Note: the PDK is modified. The flow below ran on IHP SG13G2 with a modified .lib file, in which the cells' delays, pin capacitances and power were randomly rescaled. The results are therefore not those of the original IHP SG13G2. The other PDK files (.lef, .gds, wire RC) are unchanged.

**src/rtl/cpu_types_pkg.sv**
```systemverilog
// Shared CPU datapath types.
//   word_t : one 32-bit machine word (instruction, data or byte address)
package cpu_types_pkg;
  typedef logic [31:0] word_t;
endpackage

```
**src/rtl/icache_pkg.sv**
```systemverilog
// Instruction cache shared definitions: FSM state type, default geometry and
// helpers that derive the address field widths from the geometry.
// Address layout: {tag, idx, blkoff, 2'b00}.
package icache_pkg;
  typedef enum logic {IDLE, FILL} icache_state_t;

  localparam int DEF_WAYS     = 2;
  localparam int DEF_SETS     = 8;
  localparam int DEF_BLKWORDS = 2;

  function automatic int idx_width(input int sets);
    return $clog2(sets);
  endfunction

  // Zero when a block holds a single word.
  function automatic int blkoff_width(input int blkwords);
    return $clog2(blkwords);
  endfunction

  function automatic int tag_width(input int sets, input int blkwords);
    return 30 - idx_width(sets) - blkoff_width(blkwords);
  endfunction

  // Vector widths cannot be zero; fields that vanish keep one dummy bit.
  function automatic int min1(input int w);
    return (w < 1) ? 1 : w;
  endfunction
endpackage

```
**src/rtl/icache_way.sv**
```systemverilog
// One way of the instruction cache: per-set tag, valid bit and a block of
// BLKWORDS data words.
// Ports:
//   i_clk, i_nrst            clock, synchronous active-low reset
//   i_flush                  clear every valid bit (wins over a write)
//   i_rd_idx/tag/off         lookup address fields
//   o_match, o_rdata         valid tag match at i_rd_idx, word at i_rd_off
//   i_wr_en/idx/tag/data     write a complete block and mark it valid
//   o_wr_valid               valid bit of set i_wr_idx (victim selection)
module icache_way
  import icache_pkg::*;
  import cpu_types_pkg::*;
#(
  parameter  int SETS     = DEF_SETS,
  parameter  int BLKWORDS = DEF_BLKWORDS,
  localparam int IDX_W    = idx_width(SETS),
  localparam int TAG_W    = tag_width(SETS, BLKWORDS),
  localparam int CW       = min1(blkoff_width(BLKWORDS))
) (
  input  logic             i_clk,
  input  logic             i_nrst,
  input  logic             i_flush,
  input  logic [IDX_W-1:0] i_rd_idx,
  input  logic [TAG_W-1:0] i_rd_tag,
  input  logic [CW-1:0]    i_rd_off,
  output logic             o_match,
  output word_t            o_rdata,
  input  logic             i_wr_en,
  input  logic [IDX_W-1:0] i_wr_idx,
  input  logic [TAG_W-1:0] i_wr_tag,
  input  word_t            i_wr_data [BLKWORDS],
  output logic             o_wr_valid
);
  logic [SETS-1:0]  r_valid;
  logic [TAG_W-1:0] r_tag  [SETS];
  word_t            r_data [SETS][BLKWORDS];

  always_ff @(posedge i_clk) begin
    if (!i_nrst || i_flush) begin
      r_valid <= '0;
    end else if (i_wr_en) begin
      r_valid[i_wr_idx] <= 1'b1;
    end
  end

  // Tag/data storage carries no reset; the valid bits qualify it.
  always_ff @(posedge i_clk) begin
    if (i_wr_en && i_nrst && !i_flush) begin
      r_tag[i_wr_idx] <= i_wr_tag;
      for (int b = 0; b < BLKWORDS; b++) begin
        r_data[i_wr_idx][b] <= i_wr_data[b];
      end
    end
  end

  assign o_match    = r_valid[i_rd_idx] && (r_tag[i_rd_idx] == i_rd_tag);
  assign o_rdata    = r_data[i_rd_idx][i_rd_off];
  assign o_wr_valid = r_valid[i_wr_idx];
endmodule

```
**src/rtl/icache_assoc.sv**
```systemverilog
// N-way set-associative instruction cache between fetch and memory arbiter.
// Hits answer combinationally in the request cycle; a miss fills the whole
// block word by word, then the request hits on the following cycle.
// Ports:
//   CLK, nRST          clock, synchronous active-low reset
//   imemREN, imemaddr  fetch request and byte address (held until ihit)
//   iflush             invalidate all lines, abort any fill
//   ihit, imemload     fetch answer (imemload 0 when ihit=0)
//   iREN, iaddr        memory read request (iaddr 0 when iREN=0)
//   iwait, iload       memory busy / returned word
//   dbg_state          current FSM state
// Handshake: a memory word is accepted in every cycle with iREN=1 and
// iwait=0; while iwait=1 iREN and iaddr hold steady.
module icache_assoc
  import icache_pkg::*;
  import cpu_types_pkg::*;
#(
  parameter int WAYS     = DEF_WAYS,
  parameter int SETS     = DEF_SETS,
  parameter int BLKWORDS = DEF_BLKWORDS
) (
  input  logic          CLK,
  input  logic          nRST,
  input  logic          imemREN,
  input  word_t         imemaddr,
  input  logic          iflush,
  output logic          ihit,
  output word_t         imemload,
  output logic          iREN,
  output word_t         iaddr,
  input  logic          iwait,
  input  word_t         iload,
  output icache_state_t dbg_state
);
  localparam int IDX_W  = idx_width(SETS);
  localparam int BOFF_W = blkoff_width(BLKWORDS);
  localparam int TAG_W  = tag_width(SETS, BLKWORDS);
  localparam int CW     = min1(BOFF_W);
  localparam int PW     = min1($clog2(WAYS));

  icache_state_t    r_state, w_state_next;
  logic [TAG_W-1:0] r_tag;
  logic [IDX_W-1:0] r_idx;
  logic [CW-1:0]    r_cnt;
  word_t            r_buf  [BLKWORDS];
  logic [PW-1:0]    r_vptr [SETS];

  logic [TAG_W-1:0] w_tag;
  logic [IDX_W-1:0] w_idx;
  logic [CW-1:0]    w_off;
  logic             w_unused;
  logic [WAYS-1:0]  w_match, w_wr_valid, w_wr_en;
  word_t            w_rdata [WAYS];
  word_t            w_blk   [BLKWORDS];
  word_t            w_lookup, w_fill_addr;
  logic             w_any, w_hit, w_start, w_accept, w_last, w_commit;
  logic [PW-1:0]    w_victim;
  logic             w_found;

  assign w_tag    = imemaddr[31 -: TAG_W];
  assign w_idx    = imemaddr[2 + BOFF_W +: IDX_W];
  assign w_unused = ^imemaddr[1:0];

  if (BOFF_W > 0) begin : g_off
    assign w_off       = imemaddr[2 +: CW];
    assign w_fill_addr = {r_tag, r_idx, r_cnt, 2'b00};
  end else begin : g_nooff
    assign w_off       = '0;
    assign w_fill_addr = {r_tag, r_idx, 2'b00};
  end

  for (genvar g = 0; g < WAYS; g++) begin : g_way
    icache_way #(.SETS(SETS), .BLKWORDS(BLKWORDS)) u_way (
      .i_clk      (CLK),
      .i_nrst     (nRST),
      .i_flush    (iflush),
      .i_rd_idx   (w_idx),
      .i_rd_tag   (w_tag),
      .i_rd_off   (w_off),
      .o_match    (w_match[g]),
      .o_rdata    (w_rdata[g]),
      .i_wr_en    (w_wr_en[g]),
      .i_wr_idx   (r_idx),
      .i_wr_tag   (r_tag),
      .i_wr_data  (w_blk),
      .o_wr_valid (w_wr_valid[g])
    );
  end

  // At most one way matches, so OR-ing the qualified words is the mux.
  always_comb begin
    w_lookup = '0;
    for (int w = 0; w < WAYS; w++) begin
      if (w_match[w]) w_lookup = w_lookup | w_rdata[w];
    end
  end

  assign w_any    = |w_match;
  assign w_hit    = (r_state == IDLE) && imemREN && w_any && !iflush;
  assign w_start  = (r_state == IDLE) && imemREN && !w_any && !iflush;
  assign w_accept = (r_state == FILL) && !iwait;
  assign w_last   = w_accept && (r_cnt == CW'(BLKWORDS - 1));
  assign w_commit = w_last && !iflush;

  // The final word bypasses the buffer so the block commits on that edge.
  always_comb begin
    for (int b = 0; b < BLKWORDS; b++) begin
      w_blk[b] = (b == BLKWORDS - 1) ? iload : r_buf[b];
    end
  end

  // Victim: lowest invalid way, otherwise the set's round-robin pointer.
  always_comb begin
    w_victim = r_vptr[r_idx];
    w_found  = 1'b0;
    for (int w = 0; w < WAYS; w++) begin
      if (!w_found && !w_wr_valid[w]) begin
        w_victim = PW'(w);
        w_found  = 1'b1;
      end
    end
    w_wr_en = '0;
    for (int w = 0; w < WAYS; w++) begin
      w_wr_en[w] = w_commit && (w_victim == PW'(w));
    end
  end

  always_comb begin
    w_state_next = r_state;
    case (r_state)
      IDLE: if (w_start) w_state_next = FILL;
      FILL: if (iflush || w_last) w_state_next = IDLE;
      default: w_state_next = IDLE;
    endcase
  end

  always_ff @(posedge CLK) begin
    if (!nRST) r_state <= IDLE;
    else       r_state <= w_state_next;
  end

  always_ff @(posedge CLK) begin
    if (!nRST) begin
      r_tag <= '0;
      r_idx <= '0;
      r_cnt <= '0;
      for (int s = 0; s < SETS; s++) r_vptr[s] <= '0;
    end else begin
      if (w_start) begin
        r_tag <= w_tag;
        r_idx <= w_idx;
        r_cnt <= '0;
      end else if (w_accept) begin
        r_cnt <= r_cnt + CW'(1);
      end
      // Pointer width is log2(WAYS), so the increment wraps modulo WAYS.
      if (w_commit && (WAYS > 1)) r_vptr[r_idx] <= r_vptr[r_idx] + PW'(1);
    end
  end

  always_ff @(posedge CLK) begin
    if (w_accept) r_buf[r_cnt] <= iload;
  end

  assign ihit      = w_hit;
  assign imemload  = w_hit ? w_lookup : '0;
  assign iREN      = (r_state == FILL);
  assign iaddr     = iREN ? w_fill_addr : '0;
  assign dbg_state = r_state;
endmodule

```
**config.mk**
```make
export PLATFORM = ihp-sg13g2
export DESIGN_NAME = icache_assoc
export DESIGN_NICKNAME = d
export VERILOG_FILES = /design/src/rtl/cpu_types_pkg.sv /design/src/rtl/icache_pkg.sv /design/src/rtl/icache_way.sv /design/src/rtl/icache_assoc.sv
export SDC_FILE = /design/constraint.sdc
export NUM_CORES = 2
export LEC_CHECK = 0
export BUFFER_PORTS_ARGS = -buffer_cell sg13g2_buf_2
export CAP_MARGIN = 40
export CORE_MARGIN = 20
export CORE_UTILIZATION = 60
export DETAILED_ROUTE_END_ITERATION = 10
export GPL_TIMING_DRIVEN = 1
export HOLD_SLACK_MARGIN = 0.02
export LIB_FILES = /design/modified/sg13g2_stdcell_typ_1p20V_25C.lib
export PLACE_DENSITY = 0.8
export SYNTH_ARGS = -nofsm -noshare
export SYNTH_HDL_FRONTEND = slang
export SYNTH_SLANG_ARGS = --single-unit
```
**constraint.sdc**
```tcl
create_clock -name CLK -period 3.9 [get_ports CLK]
set_input_delay 0 -clock CLK [delete_from_list [all_inputs] [get_ports CLK]]
set_output_delay 0 -clock CLK [all_outputs]
set_load 0.02 [all_outputs]
```
**ihp-sg13g2_excerpts/config.mk**
```make
# Some lines of ihp-sg13g2/config.mk
# The design's config.mk overrides what is set with ?=.
export DONT_USE_CELLS += \
sg13g2_lgcp_1 \
sg13g2_sighold \
sg13g2_slgcp_1 \
sg13g2_dfrbp_2
export MIN_ROUTING_LAYER    ?= Metal2
export MAX_ROUTING_LAYER    ?= Metal5
```
**ihp-sg13g2_excerpts/tech.lef**
```lef
# Some lines of ihp-sg13g2/lef/sg13g2_tech.lef
LAYER Metal1
  TYPE ROUTING ;
  DIRECTION HORIZONTAL ;
  PITCH 0.42 ;
  WIDTH 0.16 ;
END Metal1
LAYER Metal2
  TYPE ROUTING ;
  DIRECTION VERTICAL ;
  PITCH 0.48 ;
  WIDTH 0.20 ;
END Metal2
LAYER Metal3
  TYPE ROUTING ;
  DIRECTION HORIZONTAL ;
  PITCH 0.42 ;
  WIDTH 0.20 ;
END Metal3
LAYER Metal4
  TYPE ROUTING ;
  DIRECTION VERTICAL ;
  PITCH 0.48 ;
  WIDTH 0.20 ;
END Metal4
LAYER Metal5
  TYPE ROUTING ;
  DIRECTION HORIZONTAL ;
  PITCH 0.42 ;
  WIDTH 0.20 ;
END Metal5
# Some lines of ihp-sg13g2/lef/sg13g2_stdcell.lef
SITE CoreSite
  CLASS CORE ;
  SIZE 0.48 BY 3.78 ;
END CoreSite
```
**ihp-sg13g2_excerpts/setRC.tcl**
```tcl
# Some lines of ihp-sg13g2/setRC.tcl
# Resistance in kohm and capacitance in pF, per um of wire. Final timing uses extracted values instead.
set_layer_rc -layer Metal2 -resistance 2.53519E-03 -capacitance 1.69121E-04
set_layer_rc -layer Metal3 -resistance 1.54329E-03 -capacitance 1.82832E-04
set_layer_rc -layer Metal4 -resistance 6.31424E-04 -capacitance 1.66454E-04
set_layer_rc -layer Metal5 -resistance 6.84051E-04 -capacitance 8.57431E-05
set_wire_rc -signal -resistance 2.07259E-03 -capacitance 1.73072E-04
set_wire_rc -clock -resistance 2.48603E-03 -capacitance 1.44812E-04
```
**ihp-sg13g2_excerpts/modified/cells.lib**
```liberty
/* modified .lib: these are not the original PDK's values */
/* An excerpt, not the whole library; the values are the modified ones that the flow read. It holds,
   for a selection of cell families, the type with the most total area after synthesis. It also
   covers part of the worst setup path after synthesis. Delay tables are given for some arcs of that
   path, cut to the rows and columns near its slews and loads. Where several tables fit an arc's
   edges, the slowest sets its delay; tables that set no delay on this path are left out. The other
   tables are samples, cut to their first index points. Other cells, attributes and tables are
   omitted. */
/* /design/modified/sg13g2_stdcell_typ_1p20V_25C.lib (modified) */
library (sg13g2_stdcell_typ_1p20V_25C) {
  delay_model : table_lookup;
  capacitive_load_unit (1,pf);
  leakage_power_unit : "1pW";
  time_unit : "1ns";
  voltage_unit : "1V";
  nom_voltage : 1.2;
  power_lut_template (POWER_7x7ds1) {
    variable_1 : input_transition_time;
    variable_2 : total_output_net_capacitance;
  }
  lu_table_template (TIMING_DELAY_7x7ds1) {
    variable_1 : input_net_transition;
    variable_2 : total_output_net_capacitance;
  }
  power_lut_template (passive_POWER_7x1ds1) {
    variable_1 : input_transition_time;
  }
  cell (sg13g2_a21oi_1) {
    area : 9.072;
    cell_leakage_power : 178.584;
    pin (Y) {
      direction : "output";
      function : "!((A1*A2)+B1)";
    }
    pin (A1) {
      direction : "input";
      capacitance : 0.00298378;
      rise_capacitance : 0.00295606;
      fall_capacitance : 0.0030115;
    }
    pin (A2) {
      direction : "input";
      capacitance : 0.003019;
      rise_capacitance : 0.00306486;
      fall_capacitance : 0.00297313;
    }
    pin (B1) {
      direction : "input";
      capacitance : 0.00284951;
      rise_capacitance : 0.00291931;
      fall_capacitance : 0.00277971;
    }
  }
  cell (sg13g2_a22oi_1) {
    area : 10.8486;
    pin (Y) {
      direction : "output";
      function : "!((A1*A2)+(B1*B2))";
      timing () {
        related_pin : "B1";
        timing_sense : negative_unate;
        timing_type : combinational;
        when : "(A1 * !A2)";
        cell_rise (TIMING_DELAY_7x7ds1) {
          index_1 ("0.0186, 0.0966, 0.174");
          index_2 ("0.001, 0.0234");
          values ( \
            "0.088939, 0.295285", \
            "0.136646, 0.351354", \
            "0.169187, 0.405029" \
          );
        }
      }
    }
    pin (A1) {
      direction : "input";
      capacitance : 0.00307257;
      rise_capacitance : 0.00304976;
      fall_capacitance : 0.00309538;
    }
    pin (A2) {
      direction : "input";
      capacitance : 0.00306473;
      rise_capacitance : 0.00311559;
      fall_capacitance : 0.00301389;
    }
    pin (B1) {
      direction : "input";
      capacitance : 0.00300749;
      rise_capacitance : 0.0031433;
      fall_capacitance : 0.00287169;
    }
    pin (B2) {
      direction : "input";
      capacitance : 0.00298524;
      rise_capacitance : 0.003048;
      fall_capacitance : 0.00292248;
    }
  }
  cell (sg13g2_and2_1) {
    area : 9.072;
    cell_leakage_power : 192.654;
    pin (X) {
      direction : "output";
      function : "(A*B)";
    }
    pin (A) {
      direction : "input";
      capacitance : 0.00259341;
      rise_capacitance : 0.00259526;
      fall_capacitance : 0.00259155;
    }
    pin (B) {
      direction : "input";
      capacitance : 0.00258684;
      rise_capacitance : 0.00264129;
      fall_capacitance : 0.00253239;
    }
  }
  cell (sg13g2_and2_2) {
    area : 10.8864;
    pin (X) {
      direction : "output";
      function : "(A*B)";
      timing () {
        related_pin : "B";
        timing_sense : positive_unate;
        timing_type : combinational;
        cell_rise (TIMING_DELAY_7x7ds1) {
          index_1 ("0.0186, 0.0966, 0.174");
          index_2 ("0.001, 0.0468");
          values ( \
            "0.120071, 0.228263", \
            "0.166781, 0.275954", \
            "0.201005, 0.312618" \
          );
        }
      }
    }
    pin (A) {
      direction : "input";
      capacitance : 0.00258941;
      rise_capacitance : 0.00259349;
      fall_capacitance : 0.00258532;
    }
    pin (B) {
      direction : "input";
      capacitance : 0.00260428;
      rise_capacitance : 0.00266364;
      fall_capacitance : 0.00254493;
    }
  }
  cell (sg13g2_buf_16) {
    area : 45.36;
    cell_leakage_power : 2355.16;
    pin (X) {
      direction : "output";
      function : "A";
      timing () {
        related_pin : "A";
        timing_sense : positive_unate;
        timing_type : combinational;
        cell_fall (TIMING_DELAY_7x7ds1) {
          index_1 ("0.0186, 0.0966");
          index_2 ("0.001, 0.3744");
          values ( \
            "0.0656478, 0.134742", \
            "0.104163, 0.174604" \
          );
        }
      }
      internal_power () {
        related_pin : "A";
        rise_power (POWER_7x7ds1) {
          index_1 ("0.0186, 0.0966");
          index_2 ("0.001, 0.3744");
          values ( \
            "0.0776423, 0.086403", \
            "0.0764214, 0.0825021" \
          );
        }
      }
    }
    pin (A) {
      direction : "input";
      capacitance : 0.0184139;
      rise_capacitance : 0.0187227;
      fall_capacitance : 0.0181051;
    }
  }
  cell (sg13g2_dfrbpq_1) {
    area : 48.9888;
    cell_leakage_power : 479.885;
    pin (Q) {
      direction : "output";
      function : "IQ";
      timing () {
        related_pin : "CLK";
        timing_sense : non_unate;
        timing_type : rising_edge;
        cell_fall (TIMING_DELAY_7x7ds1) {
          index_1 ("0.0186, 0.0966, 0.174");
          index_2 ("0.001, 0.0234, 0.039");
          values ( \
            "0.189771, 0.257215, 0.299789", \
            "0.23603, 0.303629, 0.346372", \
            "0.267128, 0.334692, 0.377387" \
          );
        }
      }
    }
    pin (CLK) {
      direction : "input";
      capacitance : 0.00290816;
      rise_capacitance : 0.00311782;
      fall_capacitance : 0.00266357;
      internal_power () {
        rise_power (passive_POWER_7x1ds1) {
          index_1 ("0.0186, 0.0966, 0.174");
          values ( \
            "0.0140294, 0.0135388, 0.0135724" \
          );
        }
      }
    }
    pin (D) {
      direction : "input";
      capacitance : 0.0014906;
      rise_capacitance : 0.00148001;
      fall_capacitance : 0.00150121;
    }
    pin (RESET_B) {
      direction : "input";
      capacitance : 0.00534099;
      rise_capacitance : 0.00535142;
      fall_capacitance : 0.0053323;
    }
    ff (IQ,IQN) {
      clear : "RESET_B'";
      clocked_on : "CLK";
      next_state : "D";
    }
  }
  cell (sg13g2_inv_2) {
    area : 7.2576;
    cell_leakage_power : 249.393;
    pin (Y) {
      direction : "output";
      function : "!(A)";
      timing () {
        related_pin : "A";
        timing_sense : negative_unate;
        timing_type : combinational;
        cell_rise (TIMING_DELAY_7x7ds1) {
          index_1 ("0.0186, 0.0966");
          index_2 ("0.001, 0.0468");
          values ( \
            "0.0298626, 0.140785", \
            "0.056218, 0.211616" \
          );
        }
      }
    }
    pin (A) {
      direction : "input";
      capacitance : 0.00408591;
      rise_capacitance : 0.00415901;
      fall_capacitance : 0.00401281;
    }
  }
  cell (sg13g2_mux2_1) {
    area : 18.144;
    cell_leakage_power : 317.777;
    pin (X) {
      direction : "output";
      function : "(!S*A0)+(S*A1)";
      timing () {
        related_pin : "S";
        timing_sense : negative_unate;
        timing_type : combinational;
        when : "(A0 * !A1)";
        cell_rise (TIMING_DELAY_7x7ds1) {
          index_1 ("0.0186, 0.0966");
          index_2 ("0.001, 0.0234");
          values ( \
            "0.127118, 0.203284", \
            "0.163749, 0.24003" \
          );
        }
      }
      internal_power () {
        related_pin : "S";
        rise_power (POWER_7x7ds1) {
          index_1 ("0.0186, 0.0966, 0.174");
          index_2 ("0.001, 0.0234, 0.039");
          values ( \
            "0.00962138, 0.0100248, 0.010054", \
            "0.00952456, 0.00990753, 0.00996944", \
            "0.00949148, 0.00979941, 0.00986471" \
          );
        }
      }
    }
    pin (A0) {
      direction : "input";
      capacitance : 0.00241908;
      rise_capacitance : 0.00245602;
      fall_capacitance : 0.00238213;
    }
    pin (A1) {
      direction : "input";
      capacitance : 0.00250961;
      rise_capacitance : 0.0025464;
      fall_capacitance : 0.00247282;
    }
    pin (S) {
      direction : "input";
      capacitance : 0.00439377;
      rise_capacitance : 0.00443403;
      fall_capacitance : 0.00435351;
    }
  }
  cell (sg13g2_nand3_1) {
    area : 9.072;
    cell_leakage_power : 98.5188;
    pin (Y) {
      direction : "output";
      function : "!(A*B*C)";
    }
    pin (A) {
      direction : "input";
      capacitance : 0.00210223;
      rise_capacitance : 0.00212849;
      fall_capacitance : 0.00207597;
    }
    pin (B) {
      direction : "input";
      capacitance : 0.00219693;
      rise_capacitance : 0.00227388;
      fall_capacitance : 0.00211997;
    }
    pin (C) {
      direction : "input";
      capacitance : 0.00217479;
      rise_capacitance : 0.00226318;
      fall_capacitance : 0.00208641;
    }
  }
  cell (sg13g2_nand4_1) {
    area : 10.8864;
    pin (Y) {
      direction : "output";
      function : "!(A*B*C*D)";
      timing () {
        related_pin : "D";
        timing_sense : negative_unate;
        timing_type : combinational;
        cell_fall (TIMING_DELAY_7x7ds1) {
          index_1 ("0.0186, 0.0966");
          index_2 ("0.001, 0.0234, 0.039");
          values ( \
            "0.129412, 0.406988, 0.598165", \
            "0.169719, 0.452377, 0.644116" \
          );
        }
      }
    }
    pin (A) {
      direction : "input";
      capacitance : 0.00209585;
      rise_capacitance : 0.0021188;
      fall_capacitance : 0.00207289;
    }
    pin (B) {
      direction : "input";
      capacitance : 0.00219755;
      rise_capacitance : 0.0022681;
      fall_capacitance : 0.00212699;
    }
    pin (C) {
      direction : "input";
      capacitance : 0.00221122;
      rise_capacitance : 0.00229105;
      fall_capacitance : 0.0021314;
    }
    pin (D) {
      direction : "input";
      capacitance : 0.00218952;
      rise_capacitance : 0.00227853;
      fall_capacitance : 0.00210052;
    }
  }
  cell (sg13g2_nor2_1) {
    area : 7.2576;
    cell_leakage_power : 92.8743;
    pin (Y) {
      direction : "output";
      function : "!(A+B)";
    }
    pin (A) {
      direction : "input";
      capacitance : 0.00285824;
      rise_capacitance : 0.00283145;
      fall_capacitance : 0.00288503;
    }
    pin (B) {
      direction : "input";
      capacitance : 0.00274392;
      rise_capacitance : 0.0028132;
      fall_capacitance : 0.00267462;
    }
  }
  cell (sg13g2_nor2b_2) {
    area : 12.7008;
    pin (Y) {
      direction : "output";
      function : "!(A+!B_N)";
      timing () {
        related_pin : "B_N";
        timing_sense : positive_unate;
        timing_type : combinational;
        cell_rise (TIMING_DELAY_7x7ds1) {
          index_1 ("0.174, 0.3294");
          index_2 ("0.001, 0.0468, 0.078");
          values ( \
            "0.205654, 0.403341, 0.53391", \
            "0.259399, 0.459405, 0.59003" \
          );
        }
      }
    }
    pin (A) {
      direction : "input";
      capacitance : 0.00533135;
      rise_capacitance : 0.0054783;
      fall_capacitance : 0.00518441;
    }
    pin (B_N) {
      direction : "input";
      capacitance : 0.00251964;
      rise_capacitance : 0.00256152;
      fall_capacitance : 0.00247776;
    }
  }
  cell (sg13g2_o21ai_1) {
    area : 9.072;
    cell_leakage_power : 189.96;
    pin (Y) {
      direction : "output";
      function : "!((A1+A2)*B1)";
      timing () {
        related_pin : "A1";
        timing_sense : negative_unate;
        timing_type : combinational;
        cell_rise (TIMING_DELAY_7x7ds1) {
          index_1 ("0.0186, 0.0966, 0.174");
          index_2 ("0.001, 0.0234, 0.039");
          values ( \
            "0.0695152, 0.232572, 0.344223", \
            "0.0991622, 0.266273, 0.378219", \
            "0.118439, 0.295116, 0.407471" \
          );
        }
      }
    }
    pin (A1) {
      direction : "input";
      capacitance : 0.00310183;
      rise_capacitance : 0.00318705;
      fall_capacitance : 0.00301661;
    }
    pin (A2) {
      direction : "input";
      capacitance : 0.00307335;
      rise_capacitance : 0.00324534;
      fall_capacitance : 0.00290137;
    }
    pin (B1) {
      direction : "input";
      capacitance : 0.00295286;
      rise_capacitance : 0.00303565;
      fall_capacitance : 0.00287007;
    }
  }
  cell (sg13g2_or2_1) {
    area : 9.072;
    cell_leakage_power : 136.725;
    pin (X) {
      direction : "output";
      function : "(A+B)";
      timing () {
        related_pin : "A";
        timing_sense : positive_unate;
        timing_type : combinational;
        cell_rise (TIMING_DELAY_7x7ds1) {
          index_1 ("0.0186, 0.0966, 0.174");
          index_2 ("0.001, 0.0234, 0.039");
          values ( \
            "0.0783497, 0.170054, 0.230426", \
            "0.130007, 0.222439, 0.282884", \
            "0.163321, 0.256961, 0.31735" \
          );
        }
      }
    }
    pin (A) {
      direction : "input";
      capacitance : 0.00180219;
      rise_capacitance : 0.00179529;
      fall_capacitance : 0.00180908;
    }
    pin (B) {
      direction : "input";
      capacitance : 0.0016769;
      rise_capacitance : 0.00171474;
      fall_capacitance : 0.00163905;
    }
  }
  cell (sg13g2_tiehi) {
    area : 7.2576;
    cell_leakage_power : 58.0661;
    pin (L_HI) {
      direction : "output";
      function : "1";
    }
  }
  cell (sg13g2_xnor2_1) {
    area : 14.5152;
    cell_leakage_power : 319.418;
    pin (Y) {
      direction : "output";
      function : "!(A^B)";
      timing () {
        related_pin : "A";
        timing_sense : non_unate;
        timing_type : combinational;
        cell_rise (TIMING_DELAY_7x7ds1) {
          index_1 ("0.0186, 0.0966, 0.174");
          index_2 ("0.001, 0.0234");
          values ( \
            "0.083226, 0.285215", \
            "0.125365, 0.334432", \
            "0.151542, 0.376942" \
          );
        }
      }
    }
    pin (A) {
      direction : "input";
      capacitance : 0.00505961;
      rise_capacitance : 0.00508948;
      fall_capacitance : 0.00502974;
    }
    pin (B) {
      direction : "input";
      capacitance : 0.00457948;
      rise_capacitance : 0.00459865;
      fall_capacitance : 0.00456031;
    }
  }
}
```
(results with the modified .lib)
# Cells and area after synthesis, for the excerpt's cell types
[synth_cell_usage]
columns = ["cell_type", "n", "total_area_um2"]
rows = [
  ["dfrbpq_1", 1530, 74952.9],
  ["mux2_1", 1577, 28613.1],
  ["buf_16", 62, 2812.3],
  ["and2_1", 98, 889.1],
  ["xnor2_1", 52, 754.8],
  ["nand3_1", 71, 644.1],
  ["a21oi_1", 54, 489.9],
  ["nor2_1", 30, 217.7],
  ["nand4_1", 13, 141.5],
  ["a22oi_1", 3, 32.5],
  ["o21ai_1", 2, 18.1],
  ["or2_1", 2, 18.1],
  ["nor2b_2", 1, 12.7],
  ["and2_2", 1, 10.9],
  ["inv_2", 1, 7.3],
  ["tiehi", 1, 7.3],
  ["other types (18)", 948, 22159.3],
  ["all cells", 4446, 131781.6],
]

# Cell delays on the worst setup path before layout
# No wires, ideal clock.
[synth_launch]
path_kind = "register to register"
launch_clk_at_ns = 0.0000
[synth_path_arcs]
columns = ["cell_type", "arc", "edges", "in_slew_ns", "load_pF", "cell_delay_ns", "out_arrival_ns"]
rows = [
  ["dfrbpq_1", "CLK -> Q", "rise -> fall", 0.0000, 0.0181, 0.2302, 0.2302],
  ["buf_16", "A -> X", "fall -> fall", 0.0781, 0.0262, 0.0998, 0.3300],
  ["and3_1", "A -> X", "fall -> fall", 0.0238, 0.0038, 0.0971, 0.4271],
  ["buf_4", "A -> X", "fall -> fall", 0.0348, 0.0129, 0.0816, 0.5088],
  ["a22oi_1", "B1 -> Y", "fall -> rise", 0.0266, 0.0023, 0.1057, 0.6144],
  ["nand4_1", "D -> Y", "rise -> fall", 0.0949, 0.0029, 0.1924, 0.8069],
  ["a22oi_1", "B1 -> Y", "fall -> rise", 0.1153, 0.0080, 0.2129, 1.0198],
  ["nor2b_2", "B_N -> Y", "rise -> rise", 0.1830, 0.0094, 0.2451, 1.2648],
  ["buf_8", "A -> X", "rise -> rise", 0.0922, 0.0272, 0.1060, 1.3709],
  ["and2_2", "B -> X", "rise -> rise", 0.0315, 0.0094, 0.1477, 1.5185],
  ["buf_8", "A -> X", "rise -> rise", 0.0536, 0.0348, 0.0896, 1.6081],
  ["nand2_2", "B -> Y", "rise -> fall", 0.0334, 0.0038, 0.0692, 1.6773],
  ["buf_4", "A -> X", "fall -> fall", 0.0814, 0.0258, 0.1144, 1.7917],
  ["buf_16", "A -> X", "fall -> fall", 0.0377, 0.1267, 0.0984, 1.8902],
  ["buf_16", "A -> X", "fall -> fall", 0.0414, 0.0435, 0.0848, 1.9750],
  ["mux2_1", "S -> X", "fall -> rise", 0.0258, 0.0015, 0.1321, 2.1072],
]
[synth_capture]
arrival_ns = 2.1072
required_ns = 3.7538
path_slack_ns = 1.6467

(results with the modified .lib)
==> impl_metrics.toml <==
[route]
route.detailed.drc = 0
vias = 40136
drtAntennaViolNets = 0
first_pass_iters = 5
viasPerCell = 6.11
wire_per_inst_um = 35.8
routed_wirelength_mm = 235
first_iter_violations = 1715

[global_routing]
grt_max_degree = 17
grt_pass1_wl_mm = 350
grt-ovfl-total = 0
grt_usage = 0.115
antenna_found_initial = 3
grt_pass1_vias = 44119

[sta]
finalHoldViolCount = 0
drv_fanout = 1
worstMarginPinSlew_ps = 805
finalSetupViolCount = 0
finalSetupTns_ps = 0
hold_ws_ps = 133
rsz0062_at_grt = "no"
fin_ws_ps = 262
min_period_ps = 3640
fin_crit_sh = 0.933
slew_headroom = 0.679
skew_ps = 16.3
fmax_ghz = 0.275
maxSlewViolCount = 0

[yosys]
synth-compound-area-share = 0.00410
yosysTopAreaCell = "dfrbpq_1"
synth_top_area_frac = 0.569
ys_types = 34
muxShareOfSynthArea = 0.341
synth_xor_area_frac = 0.00573
syn_inst = 4446
synth_comb_area_leader = "multiplexers"
ys_seq_area_frac = 0.569
ys_ff_latch = 1530
yosysWarnings = 1
syn_avg_cell_area_um2 = 29.6
synth_area_um2 = 132000
yosys.area_share.simple = 0.0188
synth_area_leaders = "dfrbpq_1 57%, mux2_1 22%, mux4_1 12%"

[finish]
area.growth.synth_to_final_pct = 16.6
diodes = 0
drive_gt1_frac = 0.0817
nFillCells = 8488
nets = 6639
final_cells = 6569

[power]
swShare = 0.132
leakagePower_nw = 5650
combPwrFrac = 0.035
total_power_mw = 43.2
internal_power_mw = 37.5
power_frac_clock = 0.333
pwr-share-seq = 0.631
switchingPower_mw = 5.70
powerDensity_nw_per_um2 = 281
ir_worst_vdd_uv = 4990

[critical_path]
cp_top_family = "buffers and inverters"
ff2ff_setup_slack_ps = 510
crit_slowest_cell = "nor3_1"
worstSetupPathType = "input pin to primary output"
path_buf_inv = 8
start_kind = "input pin"
worstPathCellList = "buf_2, buf_2, buf_2, buf_2, mux4_1, mux2_1, xnor2_1, nand4_1, nor3_1, buf_4, buf_2, nand3_1, a21oi_1, buf_1, buf_2"
end_kind = "primary output"
r2r_cells = 11
r2r_end = "g_way[0].u_way.r_data[4][38]"
cp_max_fo = 7
worstPathArrival_ps = 3640
cpPeakStageDelay_ps = 520
r2r-start = "r_idx[1]"
crit_top_cell = "buf_2"
critPathRequiredTime_ps = 3900

[floorplanning]
die_h_um = 509
ios = 136
nWellTaps = 0
core_um2 = 218000
die_area_um2 = 259000
start_util = 0.605
rows = 123
die_x_um = 509

[min_path]
hold_path_depth = 4
hold_end = "r_tag[16]"
holdCritStartpoint = "imemREN"
worstHoldPathType = "input pin to register"

[clock_network]
root_buffer = "buf_16"
numCtsBuffers = 241
path_clk_slew_ps = 30
cts.sink_count = 1530
cts_hold_buf = 63
cts_resized = 0
post-cts-setup-buffer-count = 0
cts_tree = "built"
cts_max_level = 5
clk_latency_ps = 460
clockBufferDepth = 4

[placed_design]
post-place-cells = 6264
place_ws_ps = 285
port_buffers = 131
gp_congestion = 0.468
dp_hpwl_mm = 173

[run_status]
outcome = "finished, violations left"
violations = "fanout limit"

[flow_run]
max_cap_viol_count = 0
registers in the layout, indices dropped and copies added (netlist names), 3 cells and up, named ones only:
| register | flops |
|---|---|
| r_buf | 32 |
| g_way.u_way.r_data | 1024 |
| g_way.u_way.r_tag | 416 |
| g_way.u_way.r_valid | 16 |
| r_vptr | 8 |
| r_idx | 3 |
| r_tag | 26 |
cell usage in the layout (no fill, tap or decap), types with 3 or more instances in the layout:
cell type	synthesis	layout
a21oi_1	54	54
a22oi_1	3	3
and2_1	98	98
and3_1	3	3
buf_1	284	544
buf_16	62	243
buf_2	38	217
buf_4	55	39
buf_8	90	16
dfrbpq_1	1530	1530
dlygate4sd3_1	0	63
mux2_1	1577	1577
mux4_1	427	427
nand2_1	9	9
nand2_2	11	11
nand2b_1	7	7
nand3_1	71	71
nand4_1	13	13
nor2_1	30	30
nor2_2	3	3
nor2b_1	11	11
nor4_2	3	3
tiehi	1	1530
xnor2_1	52	52
logic make-up after synthesis:
family | after synthesis
AO/OA/AOI/OAI | 59
XOR/XNOR | 52
buffers and inverters | 531
flip-flops | 1530
multiplexers | 2004
other | 2
AND/OR/NAND/NOR | 268
synth_stat cells:
| library cell | number |
|---|---|
| buf_2 | 38 |
| tielo | 1 |
| nor2_2 | 3 |
| and3_1 | 3 |
| or2_1 | 2 |
| nor2b_2 | 1 |
| nor2b_1 | 11 |
| nand3b_1 | 1 |
| nor4_1 | 1 |
| nand2_2 | 11 |
| nand2_1 | 9 |
| buf_8 | 90 |
| nor3_2 | 2 |
| a22oi_1 | 3 |
| nand4_1 | 13 |
| buf_16 | 62 |
| and2_1 | 98 |
| nand2b_1 | 7 |
| a21oi_1 | 54 |
| inv_1 | 1 |
| buf_4 | 55 |
| mux2_1 | 1577 |
| tiehi | 1 |
| inv_2 | 1 |
| nor2_1 | 30 |
| dfrbpq_1 | 1530 |
| buf_1 | 284 |
| mux4_1 | 427 |
| nor4_2 | 3 |
| xnor2_1 | 52 |
| nor3_1 | 1 |
| and2_2 | 1 |
| nand3_1 | 71 |
| o21ai_1 | 2 |
routing by layer:
layer   wire length, um  vias to the layer above  global-route usage
Metal4             4450                        4             0.00239
Metal3           104000                      516               0.187
Metal2           127000                    18881               0.281
Metal1                -                    20735                   -
Metal5               43                        -                   0
worst max-delay path by stage:
stage	start	to	slack [ps]	cells after the start
after floorplan	r_idx[2]	g_way[1].u_way.r_data[0][0]	1650	15
after global placement	imemaddr[3]	imemload[0]	280	15
after detailed placement	imemaddr[3]	imemload[0]	290	15
after CTS	g_way[1].u_way.r_tag[6][10]	imemload[0]	210	11
after global routing	g_way[0].u_way.r_tag[3][25]	imemload[0]	20	11
final	imemaddr[3]	imemload[0]	260	15
through the flow:
step / util / cell area, um2
6_report: 0.705 / 154000
5_1_grt: 0.705 / 154000
4_1_cts: 0.705 / 154000
3_5_place_dp: 0.650 / 142000
3_3_place_gp: 0.650 / 142000
2_1_floorplan: - / 143000
worst min-delay path: cells and delay by family:
kind          cells  cell delay [ps]
buf+inv           2              280
mux               1              180
simple gates      1               80
area by class of cell:
| type | instances | area (um2) | area share |
|---|---|---|---|
| flip-flops and latches | 1530 | 75000 | 0.488 |
| tie cells | 1532 | 11100 | 0.0724 |
| multi-input cells | 2383 | 48700 | 0.317 |
| inverters | 2 | 12.7 | 0.0000827 |
| clock buffers | 242 | 11000 | 0.0714 |
| repair buffers | 880 | 7930 | 0.0516 |
power by group through the flow:
stage               sequential (mW)  combinational, mW  clock (mW)
detailed placement             27.5               1.44           0
CTS                            27.3               1.49        14.4
floorplan                      27.4               1.19           0
global route                   27.3               1.65        15.0
finish                         27.3               1.52        14.4
global placement               27.5               1.43           0
Note: power is estimated with default switching activity, not from simulation.
